<file path="config.mk">
export PLATFORM = ihp-sg13g2
export DESIGN_NAME = ins_dispatch_buffer_flat
export DESIGN_NICKNAME = d
export VERILOG_FILES = /design/src/rtl/ins_dispatch_buffer_pkg.sv /design/src/rtl/ins_dispatch_buffer_if.sv /design/src/rtl/ins_dispatch_buffer_mem.sv /design/src/rtl/ins_dispatch_buffer.sv /design/src/flat_wrapper.sv
export SDC_FILE = /design/constraint.sdc
export NUM_CORES = 1
export LEC_CHECK = 0
export ABC_AREA = 1
export ABC_CLOCK_PERIOD_IN_PS = 2200
export BUFFER_PORTS_ARGS = -buffer_cell sg13g2_buf_4
export CAP_MARGIN = 10
export CORE_MARGIN = 20
export CORE_UTILIZATION = 40
export CTS_CLUSTER_DIAMETER = 50
export DETAILED_ROUTE_END_ITERATION = 10
export SLEW_MARGIN = 10
export SYNTH_ARGS = -nofsm -noshare
export SYNTH_HDL_FRONTEND = slang
export SYNTH_SLANG_ARGS = --single-unit
</file>
<file path="constraint.sdc">
create_clock -name clk -period 2.2 [get_ports clk]
set_input_delay 0 -clock clk [delete_from_list [all_inputs] [get_ports clk]]
set_output_delay 0 -clock clk [all_outputs]
set_load 0.01 [all_outputs]
</file>
<file path="src/rtl/ins_dispatch_buffer_pkg.sv">
// -----------------------------------------------------------------------------
// ins_dispatch_buffer_pkg
// Shared instruction-queue types: field widths, the branch opcode and the
// packed instruction record carried from decode through the dispatch buffer
// into the instruction queue.
// No ports (package).
// -----------------------------------------------------------------------------
package ins_dispatch_buffer_pkg;

  localparam int OP_W   = 4;  // opcode
  localparam int DES_W  = 4;  // destination register
  localparam int SRC1_W = 4;  // source 1
  localparam int SRC2_W = 4;  // source 2
  localparam int IME_W  = 5;  // immediate

  localparam logic [OP_W-1:0] OP_BR = 4'hC;

  typedef struct packed {
    logic [OP_W-1:0]   op;
    logic [DES_W-1:0]  des;
    logic [SRC1_W-1:0] s1;
    logic [SRC2_W-1:0] s2;
    logic [IME_W-1:0]  ime;
  } ins_t;

  function automatic logic is_branch(input ins_t ins);
    return (ins.op == OP_BR);
  endfunction

endpackage

</file>
<file path="src/rtl/ins_dispatch_buffer_if.sv">
// -----------------------------------------------------------------------------
// ins_dispatch_buffer_if
// Bundles the fetch-side pair, the queue insertion port and the queue status
// lines seen by the dispatch buffer.
//   master : fetch/decode + instruction queue side (drives fetch pair, status)
//   slave  : the dispatch buffer (drives fe_rdy, insert port, buf_count)
// -----------------------------------------------------------------------------
interface ins_dispatch_buffer_if
  import ins_dispatch_buffer_pkg::*;
#(
  parameter int DEPTH = 8
);
  localparam int CNT_W = $clog2(DEPTH + 1);

  // fetch slot 1 (older) and slot 2 (younger)
  logic              fe_1_vld;
  logic [DES_W-1:0]  fe_1_des;
  logic [SRC1_W-1:0] fe_1_s1;
  logic [SRC2_W-1:0] fe_1_s2;
  logic [OP_W-1:0]   fe_1_op;
  logic [IME_W-1:0]  fe_1_ime;
  logic              fe_2_vld;
  logic [DES_W-1:0]  fe_2_des;
  logic [SRC1_W-1:0] fe_2_s1;
  logic [SRC2_W-1:0] fe_2_s2;
  logic [OP_W-1:0]   fe_2_op;
  logic [IME_W-1:0]  fe_2_ime;
  logic              fe_rdy;

  // queue status
  logic              entry_full;
  logic              branch_full;
  logic              flush_en;

  // queue insertion port
  logic              ins_new_1_vld;
  logic              ins_new_2_vld;
  logic [DES_W-1:0]  ins_1_des;
  logic [SRC1_W-1:0] ins_1_s1;
  logic [SRC2_W-1:0] ins_1_s2;
  logic [OP_W-1:0]   ins_1_op;
  logic [IME_W-1:0]  ins_1_ime;
  logic [DES_W-1:0]  ins_2_des;
  logic [SRC1_W-1:0] ins_2_s1;
  logic [SRC2_W-1:0] ins_2_s2;
  logic [OP_W-1:0]   ins_2_op;
  logic [IME_W-1:0]  ins_2_ime;

  logic [CNT_W-1:0]  buf_count;

  modport master (
    output fe_1_vld, fe_1_des, fe_1_s1, fe_1_s2, fe_1_op, fe_1_ime,
    output fe_2_vld, fe_2_des, fe_2_s1, fe_2_s2, fe_2_op, fe_2_ime,
    output entry_full, branch_full, flush_en,
    input  fe_rdy,
    input  ins_new_1_vld, ins_new_2_vld,
    input  ins_1_des, ins_1_s1, ins_1_s2, ins_1_op, ins_1_ime,
    input  ins_2_des, ins_2_s1, ins_2_s2, ins_2_op, ins_2_ime,
    input  buf_count
  );

  modport slave (
    input  fe_1_vld, fe_1_des, fe_1_s1, fe_1_s2, fe_1_op, fe_1_ime,
    input  fe_2_vld, fe_2_des, fe_2_s1, fe_2_s2, fe_2_op, fe_2_ime,
    input  entry_full, branch_full, flush_en,
    output fe_rdy,
    output ins_new_1_vld, ins_new_2_vld,
    output ins_1_des, ins_1_s1, ins_1_s2, ins_1_op, ins_1_ime,
    output ins_2_des, ins_2_s1, ins_2_s2, ins_2_op, ins_2_ime,
    output buf_count
  );

endinterface

</file>
<file path="src/rtl/ins_dispatch_buffer_mem.sv">
// -----------------------------------------------------------------------------
// ins_dispatch_buffer_mem
// DEPTH x ins_t storage for the dispatch buffer. Two write ports (the fetch
// pair lands at tail and tail+1) and two asynchronous read ports (head and
// head+1). Data are not reset; validity is tracked by the owner's pointers.
// Ports:
//   clk                         clock
//   wr_a_en_i/addr_i/data_i     write port A (older fetch slot)
//   wr_b_en_i/addr_i/data_i     write port B (younger fetch slot)
//   rd_a_addr_i / rd_a_data_o   read port A (head)
//   rd_b_addr_i / rd_b_data_o   read port B (head+1)
// -----------------------------------------------------------------------------
module ins_dispatch_buffer_mem
  import ins_dispatch_buffer_pkg::*;
#(
  parameter int DEPTH = 8
) (
  input  logic                     clk,
  input  logic                     wr_a_en_i,
  input  logic [$clog2(DEPTH)-1:0] wr_a_addr_i,
  input  ins_t                     wr_a_data_i,
  input  logic                     wr_b_en_i,
  input  logic [$clog2(DEPTH)-1:0] wr_b_addr_i,
  input  ins_t                     wr_b_data_i,
  input  logic [$clog2(DEPTH)-1:0] rd_a_addr_i,
  output ins_t                     rd_a_data_o,
  input  logic [$clog2(DEPTH)-1:0] rd_b_addr_i,
  output ins_t                     rd_b_data_o
);

  ins_t mem_q [DEPTH];

  // Write both fetch slots; the owner never targets the same address twice.
  always_ff @(posedge clk) begin
    if (wr_a_en_i) begin
      mem_q[wr_a_addr_i] <= wr_a_data_i;
    end
    if (wr_b_en_i) begin
      mem_q[wr_b_addr_i] <= wr_b_data_i;
    end
  end

  assign rd_a_data_o = mem_q[rd_a_addr_i];
  assign rd_b_data_o = mem_q[rd_b_addr_i];

endmodule

</file>
<file path="src/rtl/ins_dispatch_buffer.sv">
// -----------------------------------------------------------------------------
// ins_dispatch_buffer
// Producer-side front end of the instruction queue. Accepts up to two decoded
// instructions per cycle, holds them in program order and offers the oldest
// two to the queue insertion port, respecting entry_full, branch_full and the
// one-branch-per-cycle limit. A flush discards everything buffered.
// Ports:
//   clk          clock, rising edge
//   rst          asynchronous active-high reset
//   dispatch_if  slave side of ins_dispatch_buffer_if (fetch pair, queue
//                status, insertion port, buf_count)
// -----------------------------------------------------------------------------
module ins_dispatch_buffer
  import ins_dispatch_buffer_pkg::*;
#(
  parameter int DEPTH = 8
) (
  input  logic                    clk,
  input  logic                    rst,
  ins_dispatch_buffer_if.slave    dispatch_if
);

  localparam int PTR_W = $clog2(DEPTH);
  localparam int CNT_W = $clog2(DEPTH + 1);

  logic [PTR_W-1:0] head_q, head_d, tail_q, tail_d;
  logic [PTR_W-1:0] head_nxt_s, tail_nxt_s;
  logic [CNT_W-1:0] count_q, count_d;
  logic [CNT_W-1:0] push_n_s, pop_n_s;

  ins_t wr_a_s, wr_b_s, rd_a_s, rd_b_s;
  logic fe_rdy_s, push_a_s, push_b_s, pop_a_s, pop_b_s;
  logic head_br_s, next_br_s;

  assign head_nxt_s = head_q + PTR_W'(1);
  assign tail_nxt_s = tail_q + PTR_W'(1);

  assign wr_a_s = '{op: dispatch_if.fe_1_op, des: dispatch_if.fe_1_des,
                    s1: dispatch_if.fe_1_s1, s2: dispatch_if.fe_1_s2,
                    ime: dispatch_if.fe_1_ime};
  assign wr_b_s = '{op: dispatch_if.fe_2_op, des: dispatch_if.fe_2_des,
                    s1: dispatch_if.fe_2_s1, s2: dispatch_if.fe_2_s2,
                    ime: dispatch_if.fe_2_ime};

  ins_dispatch_buffer_mem #(.DEPTH(DEPTH)) u_mem (
    .clk         (clk),
    .wr_a_en_i   (push_a_s),
    .wr_a_addr_i (tail_q),
    .wr_a_data_i (wr_a_s),
    .wr_b_en_i   (push_b_s),
    .wr_b_addr_i (tail_nxt_s),
    .wr_b_data_i (wr_b_s),
    .rd_a_addr_i (head_q),
    .rd_a_data_o (rd_a_s),
    .rd_b_addr_i (head_nxt_s),
    .rd_b_data_o (rd_b_s)
  );

  assign head_br_s = is_branch(rd_a_s);
  assign next_br_s = is_branch(rd_b_s);

  // Accept a fetch pair only when two free slots exist, so a pair is never split.
  always_comb begin
    fe_rdy_s = 1'b0;
    if (rst || dispatch_if.flush_en) begin
      fe_rdy_s = 1'b0;
    end else begin
      fe_rdy_s = (count_q <= CNT_W'(DEPTH - 2));
    end
  end

  assign push_a_s = fe_rdy_s && dispatch_if.fe_1_vld;
  assign push_b_s = push_a_s && dispatch_if.fe_2_vld;

  // A branch at the head needs a free branch id. The younger slot may go only
  // if it is not a branch, or if it is the single branch of this cycle.
  assign pop_a_s = (count_q >= CNT_W'(1)) && !dispatch_if.entry_full &&
                   !dispatch_if.flush_en &&
                   !(dispatch_if.branch_full && head_br_s);
  assign pop_b_s = pop_a_s && (count_q >= CNT_W'(2)) &&
                   !(next_br_s && (dispatch_if.branch_full || head_br_s));

  assign push_n_s = CNT_W'(push_a_s) + CNT_W'(push_b_s);
  assign pop_n_s  = CNT_W'(pop_a_s) + CNT_W'(pop_b_s);

  // Pointer/count next state; flush empties the buffer and beats push and pop.
  always_comb begin
    head_d  = head_q;
    tail_d  = tail_q;
    count_d = count_q;
    if (dispatch_if.flush_en) begin
      head_d  = {PTR_W{1'b0}};
      tail_d  = {PTR_W{1'b0}};
      count_d = {CNT_W{1'b0}};
    end else begin
      head_d  = head_q + pop_n_s[PTR_W-1:0];
      tail_d  = tail_q + push_n_s[PTR_W-1:0];
      count_d = count_q + push_n_s - pop_n_s;
    end
  end

  // Pointer and occupancy registers.
  always_ff @(posedge clk or posedge rst) begin
    if (rst) begin
      head_q  <= {PTR_W{1'b0}};
      tail_q  <= {PTR_W{1'b0}};
      count_q <= {CNT_W{1'b0}};
    end else begin
      head_q  <= head_d;
      tail_q  <= tail_d;
      count_q <= count_d;
    end
  end

  assign dispatch_if.fe_rdy        = fe_rdy_s;
  assign dispatch_if.ins_new_1_vld = pop_a_s;
  assign dispatch_if.ins_new_2_vld = pop_b_s;
  assign dispatch_if.ins_1_op      = rd_a_s.op;
  assign dispatch_if.ins_1_des     = rd_a_s.des;
  assign dispatch_if.ins_1_s1      = rd_a_s.s1;
  assign dispatch_if.ins_1_s2      = rd_a_s.s2;
  assign dispatch_if.ins_1_ime     = rd_a_s.ime;
  assign dispatch_if.ins_2_op      = rd_b_s.op;
  assign dispatch_if.ins_2_des     = rd_b_s.des;
  assign dispatch_if.ins_2_s1      = rd_b_s.s1;
  assign dispatch_if.ins_2_s2      = rd_b_s.s2;
  assign dispatch_if.ins_2_ime     = rd_b_s.ime;
  assign dispatch_if.buf_count     = count_q;

endmodule
</file>
<file path="src/flat_wrapper.sv">
// flat-port wrapper written by rule: the top's interface ports become plain ports
module ins_dispatch_buffer_flat import ins_dispatch_buffer_pkg::*;
#(
  parameter int DEPTH = 8
)
  (clk, rst, dispatch_if_fe_1_vld, dispatch_if_fe_1_des, dispatch_if_fe_1_s1, dispatch_if_fe_1_s2, dispatch_if_fe_1_op, dispatch_if_fe_1_ime, dispatch_if_fe_2_vld, dispatch_if_fe_2_des, dispatch_if_fe_2_s1, dispatch_if_fe_2_s2, dispatch_if_fe_2_op, dispatch_if_fe_2_ime, dispatch_if_entry_full, dispatch_if_branch_full, dispatch_if_flush_en, dispatch_if_fe_rdy, dispatch_if_ins_new_1_vld, dispatch_if_ins_new_2_vld, dispatch_if_ins_1_des, dispatch_if_ins_1_s1, dispatch_if_ins_1_s2, dispatch_if_ins_1_op, dispatch_if_ins_1_ime, dispatch_if_ins_2_des, dispatch_if_ins_2_s1, dispatch_if_ins_2_s2, dispatch_if_ins_2_op, dispatch_if_ins_2_ime, dispatch_if_buf_count);
  ins_dispatch_buffer_if #(.DEPTH(DEPTH)) dispatch_if_i ();
  input  logic clk;
  input  logic rst;
  input wire logic [$bits(dispatch_if_i.fe_1_vld)-1:0] dispatch_if_fe_1_vld;
  input wire logic [$bits(dispatch_if_i.fe_1_des)-1:0] dispatch_if_fe_1_des;
  input wire logic [$bits(dispatch_if_i.fe_1_s1)-1:0] dispatch_if_fe_1_s1;
  input wire logic [$bits(dispatch_if_i.fe_1_s2)-1:0] dispatch_if_fe_1_s2;
  input wire logic [$bits(dispatch_if_i.fe_1_op)-1:0] dispatch_if_fe_1_op;
  input wire logic [$bits(dispatch_if_i.fe_1_ime)-1:0] dispatch_if_fe_1_ime;
  input wire logic [$bits(dispatch_if_i.fe_2_vld)-1:0] dispatch_if_fe_2_vld;
  input wire logic [$bits(dispatch_if_i.fe_2_des)-1:0] dispatch_if_fe_2_des;
  input wire logic [$bits(dispatch_if_i.fe_2_s1)-1:0] dispatch_if_fe_2_s1;
  input wire logic [$bits(dispatch_if_i.fe_2_s2)-1:0] dispatch_if_fe_2_s2;
  input wire logic [$bits(dispatch_if_i.fe_2_op)-1:0] dispatch_if_fe_2_op;
  input wire logic [$bits(dispatch_if_i.fe_2_ime)-1:0] dispatch_if_fe_2_ime;
  input wire logic [$bits(dispatch_if_i.entry_full)-1:0] dispatch_if_entry_full;
  input wire logic [$bits(dispatch_if_i.branch_full)-1:0] dispatch_if_branch_full;
  input wire logic [$bits(dispatch_if_i.flush_en)-1:0] dispatch_if_flush_en;
  output wire logic [$bits(dispatch_if_i.fe_rdy)-1:0] dispatch_if_fe_rdy;
  output wire logic [$bits(dispatch_if_i.ins_new_1_vld)-1:0] dispatch_if_ins_new_1_vld;
  output wire logic [$bits(dispatch_if_i.ins_new_2_vld)-1:0] dispatch_if_ins_new_2_vld;
  output wire logic [$bits(dispatch_if_i.ins_1_des)-1:0] dispatch_if_ins_1_des;
  output wire logic [$bits(dispatch_if_i.ins_1_s1)-1:0] dispatch_if_ins_1_s1;
  output wire logic [$bits(dispatch_if_i.ins_1_s2)-1:0] dispatch_if_ins_1_s2;
  output wire logic [$bits(dispatch_if_i.ins_1_op)-1:0] dispatch_if_ins_1_op;
  output wire logic [$bits(dispatch_if_i.ins_1_ime)-1:0] dispatch_if_ins_1_ime;
  output wire logic [$bits(dispatch_if_i.ins_2_des)-1:0] dispatch_if_ins_2_des;
  output wire logic [$bits(dispatch_if_i.ins_2_s1)-1:0] dispatch_if_ins_2_s1;
  output wire logic [$bits(dispatch_if_i.ins_2_s2)-1:0] dispatch_if_ins_2_s2;
  output wire logic [$bits(dispatch_if_i.ins_2_op)-1:0] dispatch_if_ins_2_op;
  output wire logic [$bits(dispatch_if_i.ins_2_ime)-1:0] dispatch_if_ins_2_ime;
  output wire logic [$bits(dispatch_if_i.buf_count)-1:0] dispatch_if_buf_count;
  assign dispatch_if_i.fe_1_vld = dispatch_if_fe_1_vld;
  assign dispatch_if_i.fe_1_des = dispatch_if_fe_1_des;
  assign dispatch_if_i.fe_1_s1 = dispatch_if_fe_1_s1;
  assign dispatch_if_i.fe_1_s2 = dispatch_if_fe_1_s2;
  assign dispatch_if_i.fe_1_op = dispatch_if_fe_1_op;
  assign dispatch_if_i.fe_1_ime = dispatch_if_fe_1_ime;
  assign dispatch_if_i.fe_2_vld = dispatch_if_fe_2_vld;
  assign dispatch_if_i.fe_2_des = dispatch_if_fe_2_des;
  assign dispatch_if_i.fe_2_s1 = dispatch_if_fe_2_s1;
  assign dispatch_if_i.fe_2_s2 = dispatch_if_fe_2_s2;
  assign dispatch_if_i.fe_2_op = dispatch_if_fe_2_op;
  assign dispatch_if_i.fe_2_ime = dispatch_if_fe_2_ime;
  assign dispatch_if_i.entry_full = dispatch_if_entry_full;
  assign dispatch_if_i.branch_full = dispatch_if_branch_full;
  assign dispatch_if_i.flush_en = dispatch_if_flush_en;
  assign dispatch_if_fe_rdy = dispatch_if_i.fe_rdy;
  assign dispatch_if_ins_new_1_vld = dispatch_if_i.ins_new_1_vld;
  assign dispatch_if_ins_new_2_vld = dispatch_if_i.ins_new_2_vld;
  assign dispatch_if_ins_1_des = dispatch_if_i.ins_1_des;
  assign dispatch_if_ins_1_s1 = dispatch_if_i.ins_1_s1;
  assign dispatch_if_ins_1_s2 = dispatch_if_i.ins_1_s2;
  assign dispatch_if_ins_1_op = dispatch_if_i.ins_1_op;
  assign dispatch_if_ins_1_ime = dispatch_if_i.ins_1_ime;
  assign dispatch_if_ins_2_des = dispatch_if_i.ins_2_des;
  assign dispatch_if_ins_2_s1 = dispatch_if_i.ins_2_s1;
  assign dispatch_if_ins_2_s2 = dispatch_if_i.ins_2_s2;
  assign dispatch_if_ins_2_op = dispatch_if_i.ins_2_op;
  assign dispatch_if_ins_2_ime = dispatch_if_i.ins_2_ime;
  assign dispatch_if_buf_count = dispatch_if_i.buf_count;
  ins_dispatch_buffer #(.DEPTH(DEPTH)) u_core (.clk(clk), .rst(rst), .dispatch_if(dispatch_if_i));
endmodule
</file>
==> results of run 1 <==
==> final timing paths <==
kind                            slack, ps                        end                       startpoint  depth (start not counted)
worst min-delay path                   50           u_core.head_q[0]          dispatch_if_branch_full                          6
worst min register to register        310   u_core.u_mem.mem_q[4][9]         u_core.u_mem.mem_q[4][9]                          2
min in group asynchronous             300           u_core.tail_q[0]                              rst                          3
worst max register to register        130  u_core.u_mem.mem_q[5][16]  u_core.dispatch_if.buf_count[1]                         12
max in group asynchronous            1630           u_core.head_q[1]                              rst                          4
worst max-delay path                  130  u_core.u_mem.mem_q[5][16]  u_core.dispatch_if.buf_count[1]                         12
==> cell usage in the layout, fill, tap and decap left out, types with 24 or more instances in the layout <==
master / netlist / routed
a22oi_1: 238 / 238
inv_1: 196 / 208
o21ai_1: 193 / 193
dfrbpq_1: 178 / 178
tiehi: 1 / 168
buf_4: 3 / 103
nor2_1: 108 / 102
buf_1: 114 / 93
dlygate4sd3_1: 0 / 69
nand2_1: 70 / 68
a21oi_1: 44 / 44
a221oi_1: 39 / 39
buf_8: 6 / 36
buf_2: 15 / 36
nand3_1: 24 / 24
==> timing repair <==
item                                    in CTS  in global routing
resized for setup                            0                 24
endpoints found under the hold margin      181                  0
hold buffers                                69                  0
endpoints found under the setup margin       0                 38
==> layout make-up <==
class	count	area, µm²
Clock buffer	49	1500
Clock inverter	14	76.2
Fill cell	2642	21700
Inverter	204	1140
Multi-Input combinational cell	799	7750
Sequential cell	178	8720
Tie cell	168	1220
Timing Repair Buffer	304	3690
==> metrics by stage <==
| step | setup TNS, ps | power (W) | setup WS (ps) | hold WS (ps) | util |
|---|---|---|---|---|---|
| finish | 0 | 0.0122 | 129 | 47.3 | 0.526 |
| global route | -168 | 0.0127 | -57.7 | 65.2 | 0.526 |
| CTS | 0 | 0.0122 | 8.89 | 24.1 | 0.525 |
| detailed placement | 0 | 0.00883 | 177 | 172 | 0.465 |
| global placement | 0 | 0.00879 | 256 | 173 | 0.465 |
| floorplan | 0 | 0.00742 | 595 | 52.6 | - |
==> where the power goes <==
| part | switching (W) | internal (W) | total [W] |
|---|---|---|---|
| clock | 0.00111 | 0.00218 | 0.00329 |
| combinational | 0.00170 | 0.00148 | 0.00318 |
| sequential | 0.000425 | 0.00531 | 0.00573 |
| total | 0.00323 | 0.00897 | 0.0122 |
==> worst max-delay path: cells and delay by family, from the launching register on <==
kind / cells / cell delay [ps]
flops: 1 / 200
simple gates: 6 / 670
buf+inv: 4 / 940
compound gates: 2 / 140
==> sequential cells by signal, summed over array words and instances (netlist names) <==
signal,cells
u_core.tail_q,3
u_core.head_q,3
u_core.u_mem.mem_q,168
u_core.dispatch_if.buf_count,4
==> cell families (layout without fill, tap and decap cells) <==
| logic type | count (synthesis) | after routing |
|---|---|---|
| AO/OA/AOI/OAI | 519 | 519 |
| XOR/XNOR | 1 | 1 |
| buffers and inverters | 343 | 571 |
| flip-flops | 178 | 178 |
| other | 1 | 168 |
| AND/OR/NAND/NOR | 279 | 279 |
==> synth_stat cells <==
master,number,share of area
o21ai_1,193,0.093
a22oi_1,238,0.14
buf_16,1,0.0024
nor4_1,11,0.0064
nand3b_1,1,0.00068
inv_2,4,0.0015
tiehi,1,0.00039
a221oi_1,39,0.030
nand2_2,15,0.0087
nor2b_1,6,0.0029
inv_4,4,0.0023
a21oi_1,44,0.021
a21oi_2,3,0.0023
nand2b_1,2,0.00097
buf_2,15,0.0073
buf_4,3,0.0023
and2_1,4,0.0019
inv_1,196,0.057
nor2_2,10,0.0058
dfrbpq_1,178,0.46
nor3_1,13,0.0063
and3_1,10,0.0068
a21o_1,2,0.0014
nand4_1,4,0.0023
nand3_1,24,0.012
nor2_1,108,0.042
buf_1,114,0.044
xnor2_1,1,0.00077
nor2b_2,1,0.00068
nand2_1,70,0.027
buf_8,6,0.0075
==> per-layer routing <==
metal / up-vias / global-route usage / share of wire
Metal3: 548 / 0.185 / 0.47
Metal4: 6 / 0.00768 / 0.073
Metal1: 5359 / - / -
Metal5: - / 0 / 0.0013
Metal2: 5136 / 0.253 / 0.45
==> out/results.ini, run 1 <==
[grt]
grt_max_degree=17
antenna_found_initial=0
gr-total-overflow=0
grt_pass1_wl_mm=81.7
grt_pass1_vias=11126
grt_use_total=0.110

[place]
dp_hpwl_mm=40.3
dpl_cell_area_um2=21300
gp_congestion=0.511
io_buffer_count=97
dp_cells=1584

[clocking]
htree_levels=5
postCtsSetupBuffers=0
cts-root-buf=buf_8
cts_tree=built
cts.path.max_buffers=3
insertion_delay_ps=380
clkTransAtPathRegs_ps=30
cts_buffers=49
cts.sinks=178

[min_path]
hp-class=in -> reg

[yosys]
yosys_warnings=1
synth_comb_area_leader=compound AO/OA/AOI/OAI gates
netlist_area_um2=18800
synth_compound_area_frac=0.286
ys_ff_latch=178
synthXorXnorAreaFrac=0.000773
ys_types=31
yosys.area_share.simple=0.124
syn_area_per_cell_um2=14.2
synthMuxAreaShare=0
seq_area_frac_synth=0.465
synthCells=1321

[sta]
fmax_ghz=0.483
fin_skew_ps=8.56
maxSlewHeadroom=0.710
fanout_violations=1
worst_slew_pin_slew_ps=727
setup_viol=0
rsz0062_at_grt=yes
final.min_clock_period_ps=2070
drv_slew=0
post-route-period-util=0.941
hold_viol=0

[setup_path]
cpPeakStageDelay_ps=420
cp.required_ps=2450
cp_max_fo=8
crit_path_start_kind=register
path_class=reg -> reg
arrival_ps=2320
path_common_cell=nor2_1
cp_cell_sequence=inv_1, nor3_1, nor4_2, nand2_2, nor2_1, nand2_1, nor2_1, buf_2, buf_1, a22oi_1, dlygate4sd3_1, o21ai_1
endpoint_kind=register
cp_slowest_cell=dlygate4sd3_1

[routing]
routed_wl_mm=55.1
vias=11049
vias_per_cell=6.44
drt-wirelength-per-cell_um=32.1
ant_nets=0
drc=0
metal3WireLength_mm=26.0
metal4_length_mm=4.04
dr.pass1.iters=5
wirelength_metal2_mm=25.0
first_iter_violations=867

[finish]
fin_nets=1753
num_antenna_cells=0
final_cell_area_um2=24100
syn_to_final_growth_pct=28.4
fin_cells=1716
layout-drive-gt1-share=0.139

[floorplan]
die_x_um=257
start_util=0.410
pin_count=98
std_cell_rows=56
tap_cells=0
dieArea_um2=65900
coreArea_um2=45800
die_h_um=257

[run_status]
status=finished with violations
failed_checks=fanout limit

[power]
p_leak_nw=1510
vdd_ir_drop_max_mv=16.2
p_per_area_nw_per_um2=506

[flow_run]
cap_viol_max_count=0

Power figures use the tool's default switching activity.
==> inputs of run 2 (changes only) <==
--- a/config.mk
+++ b/config.mk
@@ -13,6 +13,7 @@
 export CORE_UTILIZATION = 40
 export CTS_CLUSTER_DIAMETER = 50
 export DETAILED_ROUTE_END_ITERATION = 10
+export RECOVER_POWER = 50
 export SLEW_MARGIN = 10
 export SYNTH_ARGS = -nofsm -noshare
 export SYNTH_HDL_FRONTEND = slang
==> run 2 against run 1 <==
The run still ends with fanout limit unresolved; combinational power hardly changed; first-iteration DRC count is the same; cell area is essentially flat; global-route usage unchanged; worst setup slack got worse by 6.1 ps; sequential share of layout area barely moved; critical endpoint unchanged; highest routed layer unchanged.
==> out/results.ini, run 2 (synthesis results as in run 1) <==
[routing]
ant_nets=0
metal4_length_mm=4.03
first_iter_violations=867
metal3WireLength_mm=26.0
wirelength_metal2_mm=25.0
dr.pass1.iters=5
vias_per_cell=6.44
routed_wl_mm=55.1
vias=11050
drc=0
top_layer=Metal5
drt-wirelength-per-cell_um=32.1

[setup_path]
rrSetupSlack_ps=120
reg2reg_to=u_core.u_mem.mem_q[5][16]
cp_max_fo=8
arrival_ps=2330
path_class=reg -> reg
r2r-start=u_core.dispatch_if.buf_count[1]
crit_path_start_kind=register
rr_worst_depth=12
cp.required_ps=2450
endpoint_kind=register

[finish]
layout_common_cells=238 x a22oi_1, 208 x inv_1, 193 x o21ai_1
final_common_cell=a22oi_1
registers.top_by_ff_count=u_core.u_mem.mem_q
layout-drive-gt1-share=0.139
num_antenna_cells=0
fin_nets=1753
final_cell_area_um2=24100
largest_reg_flops=168
syn_to_final_growth_pct=28.4
final_core_util=0.526
fin_cells=1716

[grt]
grt_pass1_wl_mm=81.7
grt_pass1_vias=11126
gr-total-overflow=0
antenna_found_initial=0
grt_use_total=0.110
grt_max_degree=17

[run_status]
status=finished with violations
failed_checks=fanout limit

[sta]
drv_slew=0
hold_viol=0
setup_viol=0
fanout_violations=1
worst_slew_pin_slew_ps=732
fin_skew_ps=8.50
fmax_ghz=0.481
rsz0062_at_grt=yes
finalWorstSetupSlack_ps=123
maxSlewHeadroom=0.708
post-route-period-util=0.944
final.min_clock_period_ps=2080

[place]
dp_hpwl_mm=40.3
pre_cts_ws_ps=177
gp_congestion=0.511
dp_cells=1584
io_buffer_count=97
dpl_cell_area_um2=21300

[clocking]
cts_buffers=49
cts_tree=built
insertion_delay_ps=380
cts-root-buf=buf_8
cts.sinks=178
clkTransAtPathRegs_ps=30
cts.path.max_buffers=3
htree_levels=5

[floorplan]
die_h_um=257
coreArea_um2=45800
dieArea_um2=65900
die_x_um=257
pin_count=98
std_cell_rows=56
tap_cells=0
start_util=0.410

[power]
p_leak_nw=1510
vdd_ir_drop_max_mv=16.2
p_per_area_nw_per_um2=506

[min_path]
hp-class=in -> reg
hold_start=dispatch_if_branch_full
hold_path_end=u_core.head_q[0]
whs_path_depth=6

[flow_run]
cap_viol_max_count=0

[run 2: metal layers]
layer	vias up	GRT usage
Metal1	5359	-
Metal5	-	0
Metal3	544	0.185
Metal2	5141	0.253
Metal4	6	0.00768
[run 2: area by class of cell]
| cell class | instances | area, µm² |
|---|---|---|
| clock buffer | 49 | 1500 |
| clock inverter | 14 | 76.2 |
| fill | 2642 | 21700 |
| inverter | 204 | 1140 |
| multi-input combinational | 799 | 7750 |
| sequential | 178 | 8720 |
| tie | 168 | 1220 |
| timing repair buffer | 304 | 3690 |
[run 2: worst max-delay path, cell delays in order, from the launching register on]
cell           delay [ps]
dfrbpq_1              200
inv_1                  90
nor3_1                 80
nor4_2                150
nand2_2               130
nor2_1                100
nand2_1               130
nor2_1                 80
buf_2                 170
buf_1                 260
a22oi_1               100
dlygate4sd3_1         420
o21ai_1                40
[run 2: worst max path at each step]
stage | startpoint | end | slack (ps) | cells past startpoint
finish | u_core.dispatch_if.buf_count[1] | u_core.u_mem.mem_q[5][16] | 120 | 12
global route | u_core.dispatch_if.buf_count[2] | u_core.u_mem.mem_q[1][4] | -60 | 11
CTS | u_core.head_q[1] | dispatch_if_ins_2_s1[0] | 9 | 10
detailed placement | u_core.head_q[1] | u_core.dispatch_if.buf_count[2] | 180 | 16
global placement | u_core.head_q[1] | u_core.dispatch_if.buf_count[2] | 260 | 17
floorplan | u_core.head_q[0] | u_core.dispatch_if.buf_count[2] | 590 | 17
[run 2: report_power, final]
group	switching, W	internal (W)
sequential	0.000425	0.00531
clock	0.00111	0.00218
combinational	0.00170	0.00148
total	0.00323	0.00896
[run 2: repair_timing]
action                     CTS  global route
hold endpoints to repair   181             0
setup buffers                0             0
resized for setup            0            24
hold buffers                69             0
setup endpoints to repair    0            38
[run 2: stage by stage]
step | TNS, ps | power [W] | hold WS [ps]
2_1_floorplan | 0 | 0.00742 | 52.6
3_3_place_gp | 0 | 0.00879 | 173
3_5_place_dp | 0 | 0.00883 | 172
4_1_cts | 0 | 0.0122 | 24.1
5_1_grt | -168 | 0.0127 | 65.2
6_report | 0 | 0.0122 | 47.2
==> inputs of run 3 (changes only) <==
--- a/config.mk
+++ b/config.mk
@@ -13,6 +13,7 @@
 export CORE_UTILIZATION = 40
 export CTS_CLUSTER_DIAMETER = 50
 export DETAILED_ROUTE_END_ITERATION = 10
+export PLACE_DENSITY = 0.63
 export RECOVER_POWER = 50
 export SLEW_MARGIN = 10
 export SYNTH_ARGS = -nofsm -noshare
==> run 3 against run 2 <==
The flow still finishes with violations (fanout limit); largest power group unchanged; via count up 0.12%; worst setup slack worse by 32 ps; sequential power hardly changed; largest cell class unchanged; fmax is 1.5% lower; highest routed layer unchanged; critical endpoint is now dispatch_if_ins_2_s2[0].
==> out/results.ini, run 3 (synthesis results as in run 1) <==
[run_status]
status=finished with violations
failed_checks=fanout limit

[finish]
layout_common_cells=238 x a22oi_1, 209 x inv_1, 193 x o21ai_1
registers.top_by_ff_count=u_core.u_mem.mem_q
num_antenna_cells=0
fill_cells=2626
largest_reg_flops=168
final_common_cell=a22oi_1
syn_to_final_growth_pct=28.3
fin_nets=1755
layout-drive-gt1-share=0.136

[sta]
fin_skew_ps=18.9
finalWorstSetupSlack_ps=91.3
fanout_violations=1
post-route-period-util=0.959
hold_viol=0
maxSlewHeadroom=0.762
final.min_clock_period_ps=2110
setup_viol=0
fmax_ghz=0.474
worst_slew_pin_slew_ps=597
fin_hold_ws_ps=39.9
drv_slew=0

[setup_path]
crit_family=buffers and inverters
cp.required_ps=2200
reg2reg_to=u_core.dispatch_if.buf_count[0]
path_class=reg -> out
path_common_cell=buf_1
endpoint=dispatch_if_ins_2_s2[0]
rrSetupSlack_ps=170
cp_max_fo=8
crit_path_start_kind=register
cp_slowest_cell=dfrbpq_2
cp_cell_sequence=nor2_2, buf_8, buf_1, buf_1, buf_2, buf_1, buf_1, nand2_1, o21ai_1, a221oi_1, o21ai_1, buf_4
cpPeakStageDelay_ps=220
rr_worst_depth=17
endpoint_kind=output pin
arrival_ps=2110
path_depth=12
r2r-start=u_core.head_q[0]
path_buf_inv=7
critPathLaunch=u_core.head_q[0]

[floorplan]
pin_count=98
coreArea_um2=45800
die_x_um=257
std_cell_rows=56
tap_cells=0
die_h_um=257
dieArea_um2=65900
start_util=0.410

[place]
gp_congestion=0.515
dp_hpwl_mm=40.4
io_buffer_count=97
pre_cts_ws_ps=277

[min_path]
hp-class=in -> reg

[clocking]
htree_levels=5
insertion_delay_ps=390
clkTransAtPathRegs_ps=30
cts-root-buf=buf_8
cts.path.max_buffers=3
cts_tree=built
cts_buffers=49
cts.sinks=178

[routing]
drc=0
drt-wirelength-per-cell_um=31.5
routed_wl_mm=54.2
ant_nets=0
dr.pass1.iters=5
vias=11063
vias_per_cell=6.44
first_iter_violations=864

[grt]
grt_pass1_wl_mm=80.1
grt_pass1_vias=10775
grt_max_degree=17
gr-total-overflow=0
grt_use_total=0.107
antenna_found_initial=0

[power]
p_per_area_nw_per_um2=507
p_leak_nw=1510
vdd_ir_drop_max_mv=18.6

[flow_run]
cap_viol_max_count=0

## run 3: how the worst min path moves through the flow
stage / startpoint / end / slack, ps / cells after the start
3_5_place_dp: dispatch_if_flush_en / u_core.dispatch_if.buf_count[0] / 170 / 2
6_report: dispatch_if_branch_full / u_core.head_q[0] / 40 / 6
3_3_place_gp: dispatch_if_flush_en / u_core.dispatch_if.buf_count[0] / 180 / 2
5_1_grt: dispatch_if_branch_full / u_core.head_q[0] / 40 / 6
4_1_cts: dispatch_if_branch_full / u_core.head_q[0] / 40 / 6
2_1_floorplan: rst / dispatch_if_fe_rdy / 50 / 1
## run 3: worst register-to-register path, stage delays in order, from the launching register on
cell           delay [ps]
dfrbpq_2              220
nor2_2                150
buf_8                 130
buf_1                  80
nand2_1                50
nand2_1                40
nor2_1                 40
nand2_1                50
nand2_2                80
nor2_2                 80
nand2_1                60
nand2b_1               50
nand2_2                90
a21oi_2               120
xnor2_1               140
nor2b_2                80
nor3_1                100
dlygate4sd3_1         390
## run 3: cell type report
cell class | instances | area [µm²] | area share
inverters | 204 | 1140 | 0.0474
flip-flops and latches | 178 | 8730 | 0.362
clock buffers | 49 | 1500 | 0.0625
clock inverters | 14 | 76.2 | 0.00316
multi-input cells | 799 | 7750 | 0.322
repair buffers | 306 | 3670 | 0.152
tie cells | 168 | 1220 | 0.0506
## run 3: what timing repair did
item | 4_1_cts | 5_1_grt
setup endpoints to repair | 5 | 31
resized for setup | 2 | 32
hold buffers | 61 | 0
pin swaps | 0 | 2
hold endpoints to repair | 180 | 0
setup buffers | 0 | 5
## run 3: layer usage
| layer | GRT usage | wire (µm) |
|---|---|---|
| Metal2 | 0.253 | 25200 |
| Metal3 | 0.181 | 25300 |
| Metal4 | 0.00338 | 3550 |
| Metal5 | 0 | 68 |
## run 3: power by group
part | switching [W] | internal, W | total (W)
logic | 0.00169 | 0.00150 | 0.00319
registers | 0.000414 | 0.00531 | 0.00572
clock network | 0.00111 | 0.00218 | 0.00329
## run 3: stage by stage
step                total power [W]  setup TNS, ps  instance area, µm²  std cells   util
global route                 0.0127          -1.07               24100       1718  0.526
finish                       0.0122              0               24100       1718  0.526
detailed placement          0.00884              0               21400       1589  0.467
global placement            0.00881              0               21400       1589  0.467
CTS                          0.0122              0               24000       1713  0.523
floorplan                   0.00742              0               20000       1488      -
